[src/rtl/min_scheduler_pkg.sv]
// min_scheduler_pkg
//   Shared types and default sizes for the minimum-conflict network scheduler.
//   Contents: FSM state enum, default port count / control width / burst
//   limit, and the width of the in-flight word counter.
package min_scheduler_pkg;

    localparam int NPORTS_DEF    = 16;
    localparam int CTRL_W_DEF    = 4;
    localparam int BURST_MAX_DEF = 8;
    localparam int INFLIGHT_W    = 8;

    typedef enum logic [1:0] {
        IDLE  = 2'd0,
        ISSUE = 2'd1,
        DRAIN = 2'd2
    } state_t;

endpackage

[src/rtl/min_scheduler_if.sv]
// min_scheduler_if
//   Bundles the requester / network handshake of the scheduler.
//   req       requester i has a word waiting (held until granted)
//   req_dest  destination of requester i, requester 0 in the top CTRL_W bits
//   valid     network output valid, one bit per output lane
//   push      word on network input lane i consumed this cycle
//   grant     same as push, tells requester i to advance
//   control   network permutation: source i routes to i XOR control
//   busy      words in flight or scheduler not idle
//   Modports: master = requesters + network, slave = scheduler.
interface min_scheduler_if import min_scheduler_pkg::*; #(
    parameter int NPORTS = NPORTS_DEF,
    parameter int CTRL_W = CTRL_W_DEF
) ();

    logic [0:NPORTS-1]        req;
    logic [NPORTS*CTRL_W-1:0] req_dest;
    logic [0:NPORTS-1]        valid;
    logic [0:NPORTS-1]        push;
    logic [0:NPORTS-1]        grant;
    logic [CTRL_W-1:0]        control;
    logic                     busy;

    modport master (
        output req, req_dest, valid,
        input  push, grant, control, busy
    );

    modport slave (
        input  req, req_dest, valid,
        output push, grant, control, busy
    );

endinterface

[src/rtl/min_rr_pick.sv]
// min_rr_pick
//   Round-robin selector over control values. Purely combinational.
//   pending  bit c set when some requester would be served by control c
//   rr_ptr   first control value to consider; search wraps modulo NPORTS
//   pick     lowest c >= rr_ptr (wrapping) with pending[c] set
//   any      at least one pending bit set
module min_rr_pick import min_scheduler_pkg::*; #(
    parameter int NPORTS = NPORTS_DEF,
    parameter int CTRL_W = CTRL_W_DEF
) (
    input  logic [0:NPORTS-1] pending,
    input  logic [CTRL_W-1:0] rr_ptr,
    output logic [CTRL_W-1:0] pick,
    output logic              any
);

    always_comb begin
        logic              found;
        logic [CTRL_W-1:0] idx;
        pick  = rr_ptr;
        found = 1'b0;
        idx   = '0;
        for (int k = 0; k < NPORTS; k++) begin
            // CTRL_W-bit add wraps naturally because NPORTS is a power of two
            idx = rr_ptr + CTRL_W'(k);
            if (!found && pending[idx]) begin
                pick  = idx;
                found = 1'b1;
            end
        end
    end

    assign any = |pending;

endmodule

[src/rtl/min_scheduler.sv]
// min_scheduler
//   Picks an XOR permutation (control) for the network, pushes every
//   requester whose destination matches it, bounds bursts on one control
//   value and drains the network before switching permutation.
//   Ports:
//     clk, rst     clock, asynchronous active-high reset
//     bus          min_scheduler_if.slave (req/req_dest/valid in,
//                  push/grant/control/busy out)
//     stat_words   words issued, 32-bit wrapping     (MIN_SCHEDULER_STATS_EN)
//     stat_drain   cycles spent in DRAIN, wrapping   (MIN_SCHEDULER_STATS_EN)
//   Build option: define MIN_SCHEDULER_STATS_EN to add the statistics
//   counters and their ports.
//
//   state | meaning
//   IDLE  | nothing issued; pick a control value when requests appear
//   ISSUE | pushing every requester matching the registered control
//   DRAIN | pushes stopped, waiting for the network to empty
module min_scheduler import min_scheduler_pkg::*; #(
    parameter int NPORTS    = NPORTS_DEF,
    parameter int CTRL_W    = CTRL_W_DEF,
    parameter int BURST_MAX = BURST_MAX_DEF
) (
    input  logic        clk,
    input  logic        rst,
`ifdef MIN_SCHEDULER_STATS_EN
    output logic [31:0] stat_words,
    output logic [31:0] stat_drain,
`endif
    min_scheduler_if.slave bus
);

    localparam int BURST_W = $clog2(BURST_MAX + 1);
    localparam int SUM_W   = INFLIGHT_W + 2;
    localparam logic [SUM_W-1:0] INFLIGHT_MAX = SUM_W'((1 << INFLIGHT_W) - 1);

    state_t                state_q, state_d;
    logic [CTRL_W-1:0]     control_q, control_d;
    logic [CTRL_W-1:0]     rr_ptr_q, rr_ptr_d;
    logic [BURST_W-1:0]    burst_q, burst_d;
    logic [INFLIGHT_W-1:0] inflight_q, inflight_d;
    logic                  underflow_q, underflow_d;

    logic [CTRL_W-1:0]     dest [NPORTS];
    logic [0:NPORTS-1]     match_ctrl;
    logic [0:NPORTS-1]     pending;
    logic [0:NPORTS-1]     pending_other;
    logic [0:NPORTS-1]     push_int;
    logic [CTRL_W-1:0]     pick;
    logic                  pick_any;
    logic                  req_any;
    logic                  push_any;
    logic                  other_any;
    logic                  inflight_zero;
    logic [SUM_W-1:0]      n_push, n_valid, n_total;

    for (genvar g = 0; g < NPORTS; g++) begin : g_port
        assign dest[g]       = bus.req_dest[CTRL_W*(NPORTS-g)-1 -: CTRL_W];
        assign match_ctrl[g] = bus.req[g] && (dest[g] == (CTRL_W'(g) ^ control_q));
    end

    // A requester i is served by exactly one control value: dest ^ i.
    always_comb begin
        pending = '0;
        for (int i = 0; i < NPORTS; i++) begin
            if (bus.req[i]) begin
                pending[dest[i] ^ CTRL_W'(i)] = 1'b1;
            end
        end
        pending_other            = pending;
        pending_other[control_q] = 1'b0;
    end

    assign req_any       = |bus.req;
    assign other_any     = |pending_other;
    assign push_any      = |push_int;
    assign inflight_zero = (inflight_q == '0);

    min_rr_pick #(
        .NPORTS (NPORTS),
        .CTRL_W (CTRL_W)
    ) u_pick (
        .pending (pending),
        .rr_ptr  (rr_ptr_q),
        .pick    (pick),
        .any     (pick_any)
    );

    always_ff @(posedge clk or posedge rst) begin
        if (rst) begin
            state_q     <= IDLE;
            control_q   <= '0;
            rr_ptr_q    <= '0;
            burst_q     <= '0;
            inflight_q  <= '0;
            underflow_q <= 1'b0;
        end else begin
            state_q     <= state_d;
            control_q   <= control_d;
            rr_ptr_q    <= rr_ptr_d;
            burst_q     <= burst_d;
            inflight_q  <= inflight_d;
            underflow_q <= underflow_d;
        end
    end

    always_comb begin
        state_d   = state_q;
        control_d = control_q;
        rr_ptr_d  = rr_ptr_q;
        burst_d   = burst_q;
        push_int  = '0;
        case (state_q)
            IDLE: begin
                // Words from an earlier burst may still be in flight after
                // requests dropped; only re-route once they are gone.
                if (pick_any && (inflight_zero || pick == control_q)) begin
                    control_d = pick;
                    burst_d   = '0;
                    state_d   = ISSUE;
                end
            end
            ISSUE: begin
                push_int = match_ctrl;
                // Saturate so a long uncontended burst cannot wrap back to 0.
                if (push_any && burst_q != BURST_W'(BURST_MAX)) begin
                    burst_d = burst_q + 1'b1;
                end
                if (!req_any) begin
                    state_d  = IDLE;
                    rr_ptr_d = control_q + 1'b1;
                    burst_d  = '0;
                end else if (!push_any ||
                             (burst_d == BURST_W'(BURST_MAX) && other_any)) begin
                    state_d  = DRAIN;
                    rr_ptr_d = control_q + 1'b1;
                    burst_d  = '0;
                end
            end
            DRAIN: begin
                if (!req_any) begin
                    state_d = IDLE;
                end else if (inflight_zero) begin
                    control_d = pick;
                    burst_d   = '0;
                    state_d   = ISSUE;
                end
            end
            default: begin
                state_d = IDLE;
            end
        endcase
    end

    // Net push/valid in one step so simultaneous entry and exit cancel.
    always_comb begin
        n_push  = '0;
        n_valid = '0;
        for (int i = 0; i < NPORTS; i++) begin
            n_push  = n_push + SUM_W'(push_int[i]);
            n_valid = n_valid + SUM_W'(bus.valid[i]);
        end
        n_total     = SUM_W'(inflight_q) + n_push;
        underflow_d = underflow_q;
        inflight_d  = inflight_q;
        if (n_valid > n_total) begin
            inflight_d  = '0;
            underflow_d = 1'b1;
        end else if ((n_total - n_valid) > INFLIGHT_MAX) begin
            inflight_d = '1;
        end else begin
            inflight_d = INFLIGHT_W'(n_total - n_valid);
        end
    end

    assign bus.push    = push_int;
    assign bus.grant   = push_int;
    assign bus.control = control_q;
    assign bus.busy    = !inflight_zero || (state_q != IDLE);

`ifdef MIN_SCHEDULER_STATS_EN
    logic [31:0] words_issued;
    logic [31:0] drain_cycles;

    always_ff @(posedge clk or posedge rst) begin
        if (rst) begin
            words_issued <= '0;
            drain_cycles <= '0;
        end else begin
            words_issued <= words_issued + 32'(n_push);
            drain_cycles <= drain_cycles + 32'(state_q == DRAIN);
        end
    end

    assign stat_words = words_issued;
    assign stat_drain = drain_cycles;
`endif

endmodule

[src/flat_wrapper.sv]
// flat-port wrapper written by rule: the top's interface ports become plain ports
module min_scheduler_flat import min_scheduler_pkg::*;
#(
    parameter int NPORTS    = NPORTS_DEF,
    parameter int CTRL_W    = CTRL_W_DEF,
    parameter int BURST_MAX = BURST_MAX_DEF
)
  (clk, rst, bus_req, bus_req_dest, bus_valid, bus_push, bus_grant, bus_control, bus_busy);
  min_scheduler_if #(.NPORTS(NPORTS), .CTRL_W(CTRL_W)) bus_i ();
  input  logic clk;
  input  logic rst;
  input wire logic [$bits(bus_i.req)-1:0] bus_req;
  input wire logic [$bits(bus_i.req_dest)-1:0] bus_req_dest;
  input wire logic [$bits(bus_i.valid)-1:0] bus_valid;
  output wire logic [$bits(bus_i.push)-1:0] bus_push;
  output wire logic [$bits(bus_i.grant)-1:0] bus_grant;
  output wire logic [$bits(bus_i.control)-1:0] bus_control;
  output wire logic [$bits(bus_i.busy)-1:0] bus_busy;
  assign bus_i.req = bus_req;
  assign bus_i.req_dest = bus_req_dest;
  assign bus_i.valid = bus_valid;
  assign bus_push = bus_i.push;
  assign bus_grant = bus_i.grant;
  assign bus_control = bus_i.control;
  assign bus_busy = bus_i.busy;
  min_scheduler #(.NPORTS(NPORTS), .CTRL_W(CTRL_W), .BURST_MAX(BURST_MAX)) u_core (.clk(clk), .rst(rst), .bus(bus_i));
endmodule
[config.mk]
export PLATFORM = ihp-sg13g2
export DESIGN_NAME = min_scheduler_flat
export DESIGN_NICKNAME = d
export VERILOG_FILES = /design/src/rtl/min_scheduler_pkg.sv /design/src/rtl/min_scheduler_if.sv /design/src/rtl/min_rr_pick.sv /design/src/rtl/min_scheduler.sv /design/src/flat_wrapper.sv
export SDC_FILE = /design/constraint.sdc
export NUM_CORES = 1
export LEC_CHECK = 0
export ABC_CLOCK_PERIOD_IN_PS = 4500
export BUFFER_PORTS_ARGS = -buffer_cell sg13g2_buf_2
export CAP_MARGIN = 40
export CORE_MARGIN = 24
export CORE_UTILIZATION = 60
export DETAILED_ROUTE_END_ITERATION = 8
export PLACE_DENSITY = 0.82
export SLEW_MARGIN = 20
export SYNTH_ARGS = -nofsm -noshare
export SYNTH_HDL_FRONTEND = slang
export SYNTH_SLANG_ARGS = --single-unit
[constraint.sdc]
create_clock -name clk -period 4.5 [get_ports clk]
set_input_delay 0.9 -clock clk [delete_from_list [all_inputs] [get_ports clk]]
set_output_delay 0.9 -clock clk [all_outputs]
set_load 0.03 [all_outputs]
==> impl_results.md, run 1 <==
- Drt via density: 7.51
- Crit path launch: bus_req[10]
- Routed len/inst: 31.2 um
- Syn. warnings: 1
- N_taps: 0
- Top-area cell type share of the netlist area: 8.77%
- Top Family by Delay on Critical Path: simple AND/OR/NAND/NOR gates
- First-pass GRT wire length: 75.5 mm
- CTS Buf Count: 5
- Share of cells above drive strength 1: 11.0%
- Syn avg cell area: 11.0 um2
- Kind of end point of the critical path: flip-flop
- 1st-iter DRT viols: 1558
- Worst flop-to-flop path startpoint: u_core.bus.control[1]
- Metal2 global-route usage: 29.9%
- Antenna Nets Post-Route: 0
- DR DRC count: 0
- Max clock buf depth: 2
- Critical path type: input port to flip-flop
- Crit path max fanout: 8
- Die ar.: 49700 um2
- Worst path slowest cell: nor4_1
- Mapped Area: 18400 um2
- Dpl ws: 140 ps
- Post-route minimum period: 4310 ps
- Synth cell types: 43
- Row Count: 45
- Worst-Margin Slew: 625 ps
- Initial antenna violation count: 0
- Min-delay src: u_core.burst_q[3]
- Clock root buffer: buf_8
- Crit path buf inv count: 2
- Hold Crit Class: flip-flop to flip-flop
- GRT Metal4 Usage: 1.45%
- Chip height: 223 um
- Rel. slew slack: 75.1%
- Synth-to-Final Area Change: -5.81%
- Die Wd: 223 um
- Metal3 WL: 22.1 mm
- Ys flop type: dfrbpq_1
- Wl on Metal2: 20.8 mm
- Worst Skew: 1.92 ps
- WP data required: 4520 ps
- Global routing Metal3 resource utilization: 21.2%
- Startpoint Class: input port
- Final core utilization: 58.2%
- Reg clk slew, reported paths: 30 ps
- Metal4 wire length: 5.44 mm
- Seq/Total Area, Yosys: 5.87%
- CTS sink count: 22
- WL final: 49.7 mm
- Placed insts: 1582
- GRT busiest layer: Metal2
- I/O pin count: 135
- Part of the cycle the worst path needs: 95.8%
- Top-count cell post-synth: nor2_1
- PD cells: 206 nW/um2
- Hold buffers post-CTS: 0
- Core region area: 29700 um2
- Outcome: completed
- Max Fclk: 0.232 GHz
- Post-synth top area cell: nor2_1
- Critical path, cell by cell: buf_2, nand3b_1, nor2_1, nor4_1, nand4_1, buf_1, mux4_1, mux2_1, mux2_1, nor4_2, and4_1, nand3_1, nand3_1, xnor2_1, xnor2_1, nor4_1, and4_1, a21oi_2, a21o_1
- Routed vias: 11959
- Clock latency at the later pin of the worst-skew pair: 140 ps
- Max VDD drop: 7730 uV
- Vias in the first global route: 11297
- Post-DP HPWL: 42.6 mm
- Final Slew Violations: 0
- Worst EP arrival: 4340 ps
- CTS tree: built
- Synth Net Count: 1764
- Final worst setup slack: 187 ps
- Fin cells: 1593
- Gp weighted congestion: 0.777
- Final net count: 1691
- Final Hold Viols: 0
- Crit path largest cell delay: 400 ps
- Max-fanout violation count: 0
- H-tree depth: 2
- GR Overflow Total: 0
- Synth area leaders: nor2_1 (8.8%), xnor2_1 (7.4%), nor3_1 (6.5%), nor4_1 (6.2%), dfrbpq_1 (5.9%)
- Final Hold Slack: 356 ps
- Commonest cells in the netlist: nor2_1 (222), nor3_1 (131), buf_1 (124)
- Final setup fails: 0
- Synth Register Bits: 22
- Initial Utilization: 61.8%
- Max-cap check violation count: 0
- LEAKAGE: 0.850 uW
- Port Buffers: 134
- Total GRT Usage: 13.1%
- DRT Pass-1 Iters: 5
- Gate Count Post-Synth: 1666
- Antenna diodes: 0
- Largest net degree at the start of global routing: 9
path summary, 6_finish.rpt:
kind	end	cells after the start	slack (ps)
worst max-delay path	u_core.burst_q[2]	19	190
worst min-delay path	u_core.burst_q[3]	1	360
worst max register to register	u_core.inflight_q[5]	21	570
worst min register to register	u_core.burst_q[3]	1	360
max in group asynchronous	u_core.state_q[1]	3	3080
min in group asynchronous	u_core.burst_q[2]	2	1120
layout by cell type, fill, tap and decap left out, drive strengths merged, types with 48 or more instances in the layout:
cell and instances:
xnor2 94, nor3 135, o21ai 75, buf 223, nor4 110, a21oi 61, nand2b 71, nor2 223
inv 48, nand2 108, nand3 64
what timing repair did:
action                     4_1_cts  5_1_grt
setup endpoints to repair        0       12
setup buffers                    0        4
gates resized for setup          0        2
cell type report:
| cell class | count | area (um2) |
|---|---|---|
| flip-flops and latches | 22 | 1080 |
| inverters | 46 | 265 |
| repair buffers | 218 | 1840 |
| clock inverters | 2 | 10.9 |
| clock buffers | 5 | 118 |
| fillers | 1745 | 12400 |
| multi-input cells | 1300 | 14000 |
metrics by stage:
stage	instance area (um2)	setup TNS, ps	power [uW]
after floorplan	18400	0	2980
final	17300	0	3570
after detailed placement	17100	0	3360
after CTS	17300	0	3500
after global placement	17100	0	3270
after global routing	17300	-78.1	3820
sequential cells by signal, summed over array words and instances (netlist names):
signal / count
u_core.burst_q: 4
u_core.rr_ptr_q: 4
u_core.inflight_q: 8
u_core.bus.control: 4
u_core.state_q: 2
layer usage:
layer | part of all wire, % | vias to the layer above
Metal1 | - | 5589
Metal2 | 42 | 5427
Metal3 | 44 | 839
Metal4 | 11 | 104
Metal5 | 2.7 | -
report_power, final:
part           internal, uW  switching [uW]
logic                  1290            1720
clock network          83.2            47.9
registers               360            68.2
total                  1730            1840
kinds of logic (layout without fill, tap and decap cells):
logic type | Yosys count | count (layout) | synth area share, %
and+or+nand+nor | 892 | 892 | 45.0
buffers and inverters | 344 | 271 | 18.1
AOI/OAI and AO/OA | 211 | 211 | 12.0
xor gates and xnor gates | 138 | 138 | 10.9
muxes | 59 | 59 | 8.23
DFF | 22 | 22 | 5.87
(Power assumes the default switching activity.)
==> run 2: changes to the inputs <==
- CORE_ASPECT_RATIO: default -> 1.1
- CORE_UTILIZATION: 60 -> 50
- PLACE_DENSITY: 0.82 -> 0.7
==> run 2 against run 1 <==
Effect of this change: power is 2.4% higher; final area is essentially flat; clock power is essentially flat; core utilization fell by 10 points; non-clock buffer count is 2 higher; cell count increased by 0.13%; combinational power grew 3%; wire length rose by 2.2%; worst hold slack got worse by 40 ps; maximum frequency rose by 2.1%; critical path type unchanged.
==> impl_results.md, run 2 (synthesis gave the netlist of run 1 again) <==
- CTS tree: built
- DR DRC count: 0 (unchanged)
- I/O pin count: 135 (unchanged)
- LEAKAGE: 1.22 uW (+44%)
- Max reg flops: 8 (unchanged)
- Final Hold Viols: 0 (unchanged)
- Row Count: 52 (+16%)
- Crit path buf inv count: 2 (unchanged)
- Share of cells above drive strength 1: 11.0% (-0.014 points)
- RSZ-0062 raised after global routing: no
- N_taps: 0 (unchanged)
- Outcome: completed
- Worst EP arrival: 4240 ps (-100 ps)
- First-pass GRT wire length: 75.5 mm (about the same)
- Worst Skew: 1.64 ps (-0.278 ps)
- Setup tns final: 0 ps (unchanged)
- Hold EP: u_core.rr_ptr_q[0]
- Most frequent cells in the layout: nor2_1 (222), buf_2 (141), nor3_1 (131)
- Max Fclk: 0.237 GHz (+2.1%)
- Routed vias: 11766 (-1.6%)
- Max-cap check violation count: 0 (unchanged)
- Part of the cycle the worst path needs: 93.8% (-2.0 points)
- Post-CTS Setup Bufs: 0 (unchanged)
- Chip height: 249 um (+12%)
- Total GRT Usage: 11.2% (-1.9 points)
- Post-CTS Resized: 0 (unchanged)
- Most flop-heavy register: u_core.inflight_q
- DRT Pass-1 Iters: 5 (unchanged)
- GR Overflow Total: 0 (unchanged)
- Max clock buf depth: 2 (unchanged)
- R2r setup slk: 510 ps (-60 ps)
- Synth-to-Final Area Change: -5.83% (about the same)
- Initial Utilization: 51.3% (-11 points)
- Hold buffers post-CTS: 0 (unchanged)
- Port Buffers: 134 (unchanged)
- Worst path slowest cell: nor4_1
- Total power: 3650 uW (+2.4%)
- H-tree depth: 2 (unchanged)
- Global routing Metal3 resource utilization: 16.6% (-4.6 points)
- Vias in the first global route: 10973 (-2.9%)
- Antenna Nets Post-Route: 0 (unchanged)
- Most common cell after layout, fill and taps aside: nor2_1
- Crit path launch: bus_req_dest[21]
- Largest net degree at the start of global routing: 9 (unchanged)
- Reg2reg end: u_core.inflight_q[6]
- WHS Path Cells: 2 (+1)
- Cell count of the worst reg-to-reg path: 19 (-9.5%)
- Antenna diodes: 0 (unchanged)
- Final net count: 1693 (+0.12%)
- Reg clk slew, reported paths: 30 ps (about the same)
- Initial antenna violation count: 0 (unchanged)
- Final Slew Violations: 0 (unchanged)
- Metal2 global-route usage: 27.5% (-2.4 points)
- Critical path, cell by cell: buf_2, nand2b_1, nor3_1, nor4_1, nand4_1, buf_1, mux4_1, mux2_1, and2_1, or4_1, nor2_1, a21oi_1, a22oi_1, mux2_1, nor4_1, nand4_1, a21o_1, mux2_1
- CTS sink count: 22 (unchanged)
- Clock latency at the later pin of the worst-skew pair: 140 ps (about the same)
- CTS Buf Count: 5 (unchanged)
- Die ar.: 57500 um2 (+16%)
- Worst flop-to-flop path startpoint: u_core.bus.control[0]
- Final setup fails: 0 (unchanged)
- Post-DP HPWL: 43.8 mm (+3.0%)
- GRT Metal4 Usage: 2.24% (+0.79 points)
- Drt via density: 7.38 (-1.7%)
- Top Family by Delay on Critical Path: simple AND/OR/NAND/NOR gates
- Gp weighted congestion: 0.807 (+3.9%)
- Core region area: 35900 um2 (+21%)
- PD cells: 211 nW/um2 (+2.4%)
- Min-delay src: u_core.rr_ptr_q[0]
- Max VDD drop: 4810 uV (-38%)
- Kind of end point of the critical path: flip-flop
- Rel. slew slack: 73.7% (-1.4 points)
- Max-fanout violation count: 0 (unchanged)
- Hold Crit Class: flip-flop to flip-flop
- WP data required: 4520 ps (about the same)
- Routed len/inst: 31.8 um (+2.1%)
- Crit path max fanout: 8 (unchanged)
- Critical path type: input port to flip-flop
- GRT busiest layer: Metal2
- Die Wd: 231 um (+3.5%)
- Startpoint Class: input port
- Post-route minimum period: 4220 ps (-90.7 ps)
- Clock root buffer: buf_8
- Worst-Margin Slew: 659 ps (+34.3 ps)
- 1st-iter DRT viols: 1261 (-19%)
- Crit path largest cell delay: 390 ps (about the same)
- Crit path top cell by count: mux2_1
- WL final: 50.8 mm (+2.2%)
## run 2: worst max path at each step
stage,to,slack [ps],cells after the start
floorplan,u_core.inflight_q[3],670,26
global placement,u_core.bus.control[0],290,19
detailed placement,u_core.inflight_q[6],260,19
CTS,u_core.inflight_q[6],400,19
global route,u_core.inflight_q[3],40,18
finish,u_core.bus.control[0],280,18
## run 2: metrics by stage
stage | utilization [%] | hold WS [ps] | area, um2 | setup slack [ps] | std cells
floorplan | - | 347 | 18400 | 666 | 1666
detailed placement | 47.9 | 306 | 17200 | 258 | 1588
finish | 48.3 | 316 | 17300 | 278 | 1595
global route | 48.3 | 343 | 17300 | 43.5 | 1595
CTS | 48.3 | 313 | 17300 | 401 | 1595
global placement | 47.9 | 303 | 17200 | 295 | 1588
## run 2: metal layers
metal / vias to the layer above / part of all wire [%] / routed length (um)
Metal1: 5597 / - / -
Metal2: 5439 / 44 / 22400
Metal3: 709 / 43 / 21700
Metal4: 21 / 13 / 6560
Metal5: - / 0.16 / 82
## run 2: layout make-up
class | count | area [um2]
fillers | 2273 | 18500
multi-input cells | 1300 | 14000
repair buffers | 220 | 1850
flip-flops and latches | 22 | 1080
inverters | 46 | 265
clock buffers | 5 | 118
clock inverters | 2 | 10.9
## run 2: report_power, final
group	switching (uW)	internal [uW]	total (uW)
logic	1770	1320	3090
registers	64.6	361	425
clock network	49.4	83.2	134
total	1890	1760	3650
## run 2: worst reg2reg max path: stages, from the launching register on
cell	delay (ps)
dfrbpq_1	350
buf_2	230
buf_2	190
xnor2_1	100
nor3_1	110
nand4_1	320
xor2_1	300
buf_1	170
xor2_1	190
nand2_1	150
a21oi_1	280
or4_1	180
nand4_1	210
o21ai_1	230
a21oi_2	110
nor2_1	140
a22oi_1	140
buf_1	170
and4_1	120
or4_1	170
==> run 3: changes to the inputs <==
- ABC_CLOCK_PERIOD_IN_PS: 4500 -> 4100
- HOLD_SLACK_MARGIN: default -> 0.05
- clock period: 4.5 -> 4.1 ns (I/O delays scaled with it)
==> run 3 against run 2 <==
Effect of this change: combinational power up 10%; non-clock buffer count increased by 51; global-route usage is 0.11 points higher; die area unchanged; clock skew barely moved; cell count grew 3.2%; via count increased by 3.1%; core utilization grew 1.9 points.
==> impl_results.md, run 3 (synthesis gave the netlist of run 1 again) <==
- Reg clk slew, reported paths: 30 ps (about the same)
- Filler cell count: 2276 (+0.13%)
- Total GRT Usage: 11.3% (+0.11 points)
- Initial Utilization: 51.3% (unchanged)
- Worst-Margin Slew: 706 ps (+46.5 ps)
- Antenna diodes: 0 (unchanged)
- Drt via density: 7.37 (-0.10%)
- Initial antenna violation count: 0 (unchanged)
- CTS sink count: 22 (unchanged)
- DR DRC count: 0 (unchanged)
- Post-DP HPWL: 44.0 mm (+0.36%)
- Die Wd: 231 um (unchanged)
- First-pass GRT wire length: 76.5 mm (+1.3%)
- Startpoint Class: input port
- LEAKAGE: 1.18 uW (-3.5%)
- Synth-to-Final Area Change: -2.16%
- Share of cells above drive strength 1: 13.4% (+2.4 points)
- Max Fclk: 0.252 GHz
- Vias in the first global route: 11343 (+3.4%)
- Kind of end point of the critical path: flip-flop
- Outcome: completed
- Final net count: 1744 (+3.0%)
- Post-route minimum period: 3970 ps
- WP data required: 4120 ps (-400 ps)
- Final core utilization: 50.1% (+1.9 points)
- Max VDD drop: 4460 uV (-7.4%)
- DRT Pass-1 Iters: 5 (unchanged)
- H-tree depth: 2 (unchanged)
- Max-cap check violation count: 0 (unchanged)
- Clk pwr share: 3.6% (about the same)
- Core region area: 35900 um2 (unchanged)
- Clock root buffer: buf_8
- Routed len/inst: 31.4 um (-1.4%)
- Largest net degree at the start of global routing: 9 (unchanged)
- Crit path max fanout: 7 (-1)
- PD cells: 225 nW/um2 (+6.3%)
- Port Buffers: 134 (unchanged)
- I/O pin count: 135 (unchanged)
- Part of the cycle the worst path needs: 96.9%
- CTS Buf Count: 5 (unchanged)
- CTS tree: built
- Max clock buf depth: 2 (unchanged)
- Gp weighted congestion: 0.685 (-15%)
- Final setup fails: 0 (unchanged)
- Hold Crit Class: flip-flop to flip-flop
- Antenna Nets Post-Route: 0 (unchanged)
- Rel. slew slack: 71.8% (-1.9 points)
- Psw: 2050 uW (+8.5%)
- GR Overflow Total: 0 (unchanged)
- Routed vias: 12130 (+3.1%)
- P_int: 1980 uW (+13%)
- Critical path type: input port to flip-flop
- Final Slew Violations: 0 (unchanged)
- Most frequent cells in the layout: nor2_1 (222), buf_2 (159), nor3_1 (129)
- Worst Skew: 1.92 ps (+0.277 ps)
- Post-route cell area: 18000 um2 (+3.9%)
- Sw frac: 50.8% (-0.91 points)
- Most common cell after layout, fill and taps aside: nor2_1
- Chip height: 249 um (unchanged)
- Max reg flops: 8 (unchanged)
- WL final: 51.7 mm (+1.7%)
- N_taps: 0 (unchanged)
- Die ar.: 57500 um2 (unchanged)
- Final Hold Viols: 0 (unchanged)
- Placed standard-cell area: 17500 um2 (+1.8%)
- 1st-iter DRT viols: 1508 (+20%)
- Total power: 4040 uW (+10%)
- Clock latency at the later pin of the worst-skew pair: 140 ps (about the same)
- Row Count: 52 (unchanged)
- Worst EP arrival: 3990 ps (-250 ps)
- Sequential Power Share: 11.9% (+0.3 points)
- RSZ-0062 raised after global routing: yes
- Most flop-heavy register: u_core.inflight_q
- Logic pwr share: 84.5% (-0.2 points)
- Max-fanout violation count: 0 (unchanged)
run 3: changes by cell type in the layout (fill, tap and decap cells not counted), sizes merged:
cell	before	now
buf	225	276
run 3: stage by stage:
| step | TNS [ps] | hold slack [ps] | std cells | setup WS (ps) |
|---|---|---|---|---|
| final | 0 | 350 | 1646 | 128 |
| after global routing | -44.2 | 367 | 1646 | -28.5 |
| after CTS | 0 | 348 | 1630 | 52.6 |
| after detailed placement | -388 | 341 | 1623 | -85.3 |
| after global placement | -304 | 338 | 1623 | -61.1 |
| after floorplan | 0 | 347 | 1666 | 346 |
run 3: area by class of cell:
class / instances / area (um2) / share of cell area, %
timing repair buffer: 271 / 2300 / 12.8
multi-input combinational: 1300 / 14200 / 79.0
inverter: 46 / 265 / 1.47
sequential: 22 / 1080 / 5.99
clock buffer: 5 / 118 / 0.656
clock inverter: 2 / 10.9 / 0.0606
run 3: path summary, 6_finish.rpt:
path                                        from                    end  slack [ps]  cells past startpoint
min in group asynchronous                    rst      u_core.burst_q[1]        1000                      2
max reg2reg                u_core.bus.control[3]   u_core.inflight_q[6]         410                     21
max                              bus_req_dest[5]  u_core.bus.control[1]         130                     22
min                            u_core.burst_q[3]      u_core.burst_q[3]         350                      1
max in group asynchronous                    rst  u_core.bus.control[2]        2660                      4
min reg2reg                    u_core.burst_q[3]      u_core.burst_q[3]         350                      1
run 3: routing by layer:
layer   track usage [%]  routed length [um]
Metal5                0                 208
Metal4             1.85                6090
Metal2             27.6               23300
Metal3             17.2               22100
run 3: what timing repair did:
action	in CTS	in global routing
hold buffers	0	0
endpoints found under the setup margin	0	15
setup buffers	0	16
resized for setup	0	27
run 3: power by group through the flow:
stage,Combinational (uW),Clock [uW],Sequential (uW)
after floorplan,2850,0,420
after global placement,3260,0,484
after detailed placement,3300,0,485
after CTS,3310,148,483
after global routing,3720,156,492
final,3410,146,481
run 3: critical path: stages:
cell	delay [ps]
buf_2	60
buf_1	130
nand3b_1	140
buf_1	90
nor2_1	60
nor4_1	210
nand4_1	170
buf_2	140
mux4_1	250
mux2_1	160
and2_1	160
nor4_2	170
and4_2	270
buf_1	110
nand2_2	80
nor3_2	130
nor3_1	70
nand2b_1	90
nor4_1	210
nand4_1	160
a21o_1	170
mux2_1	150
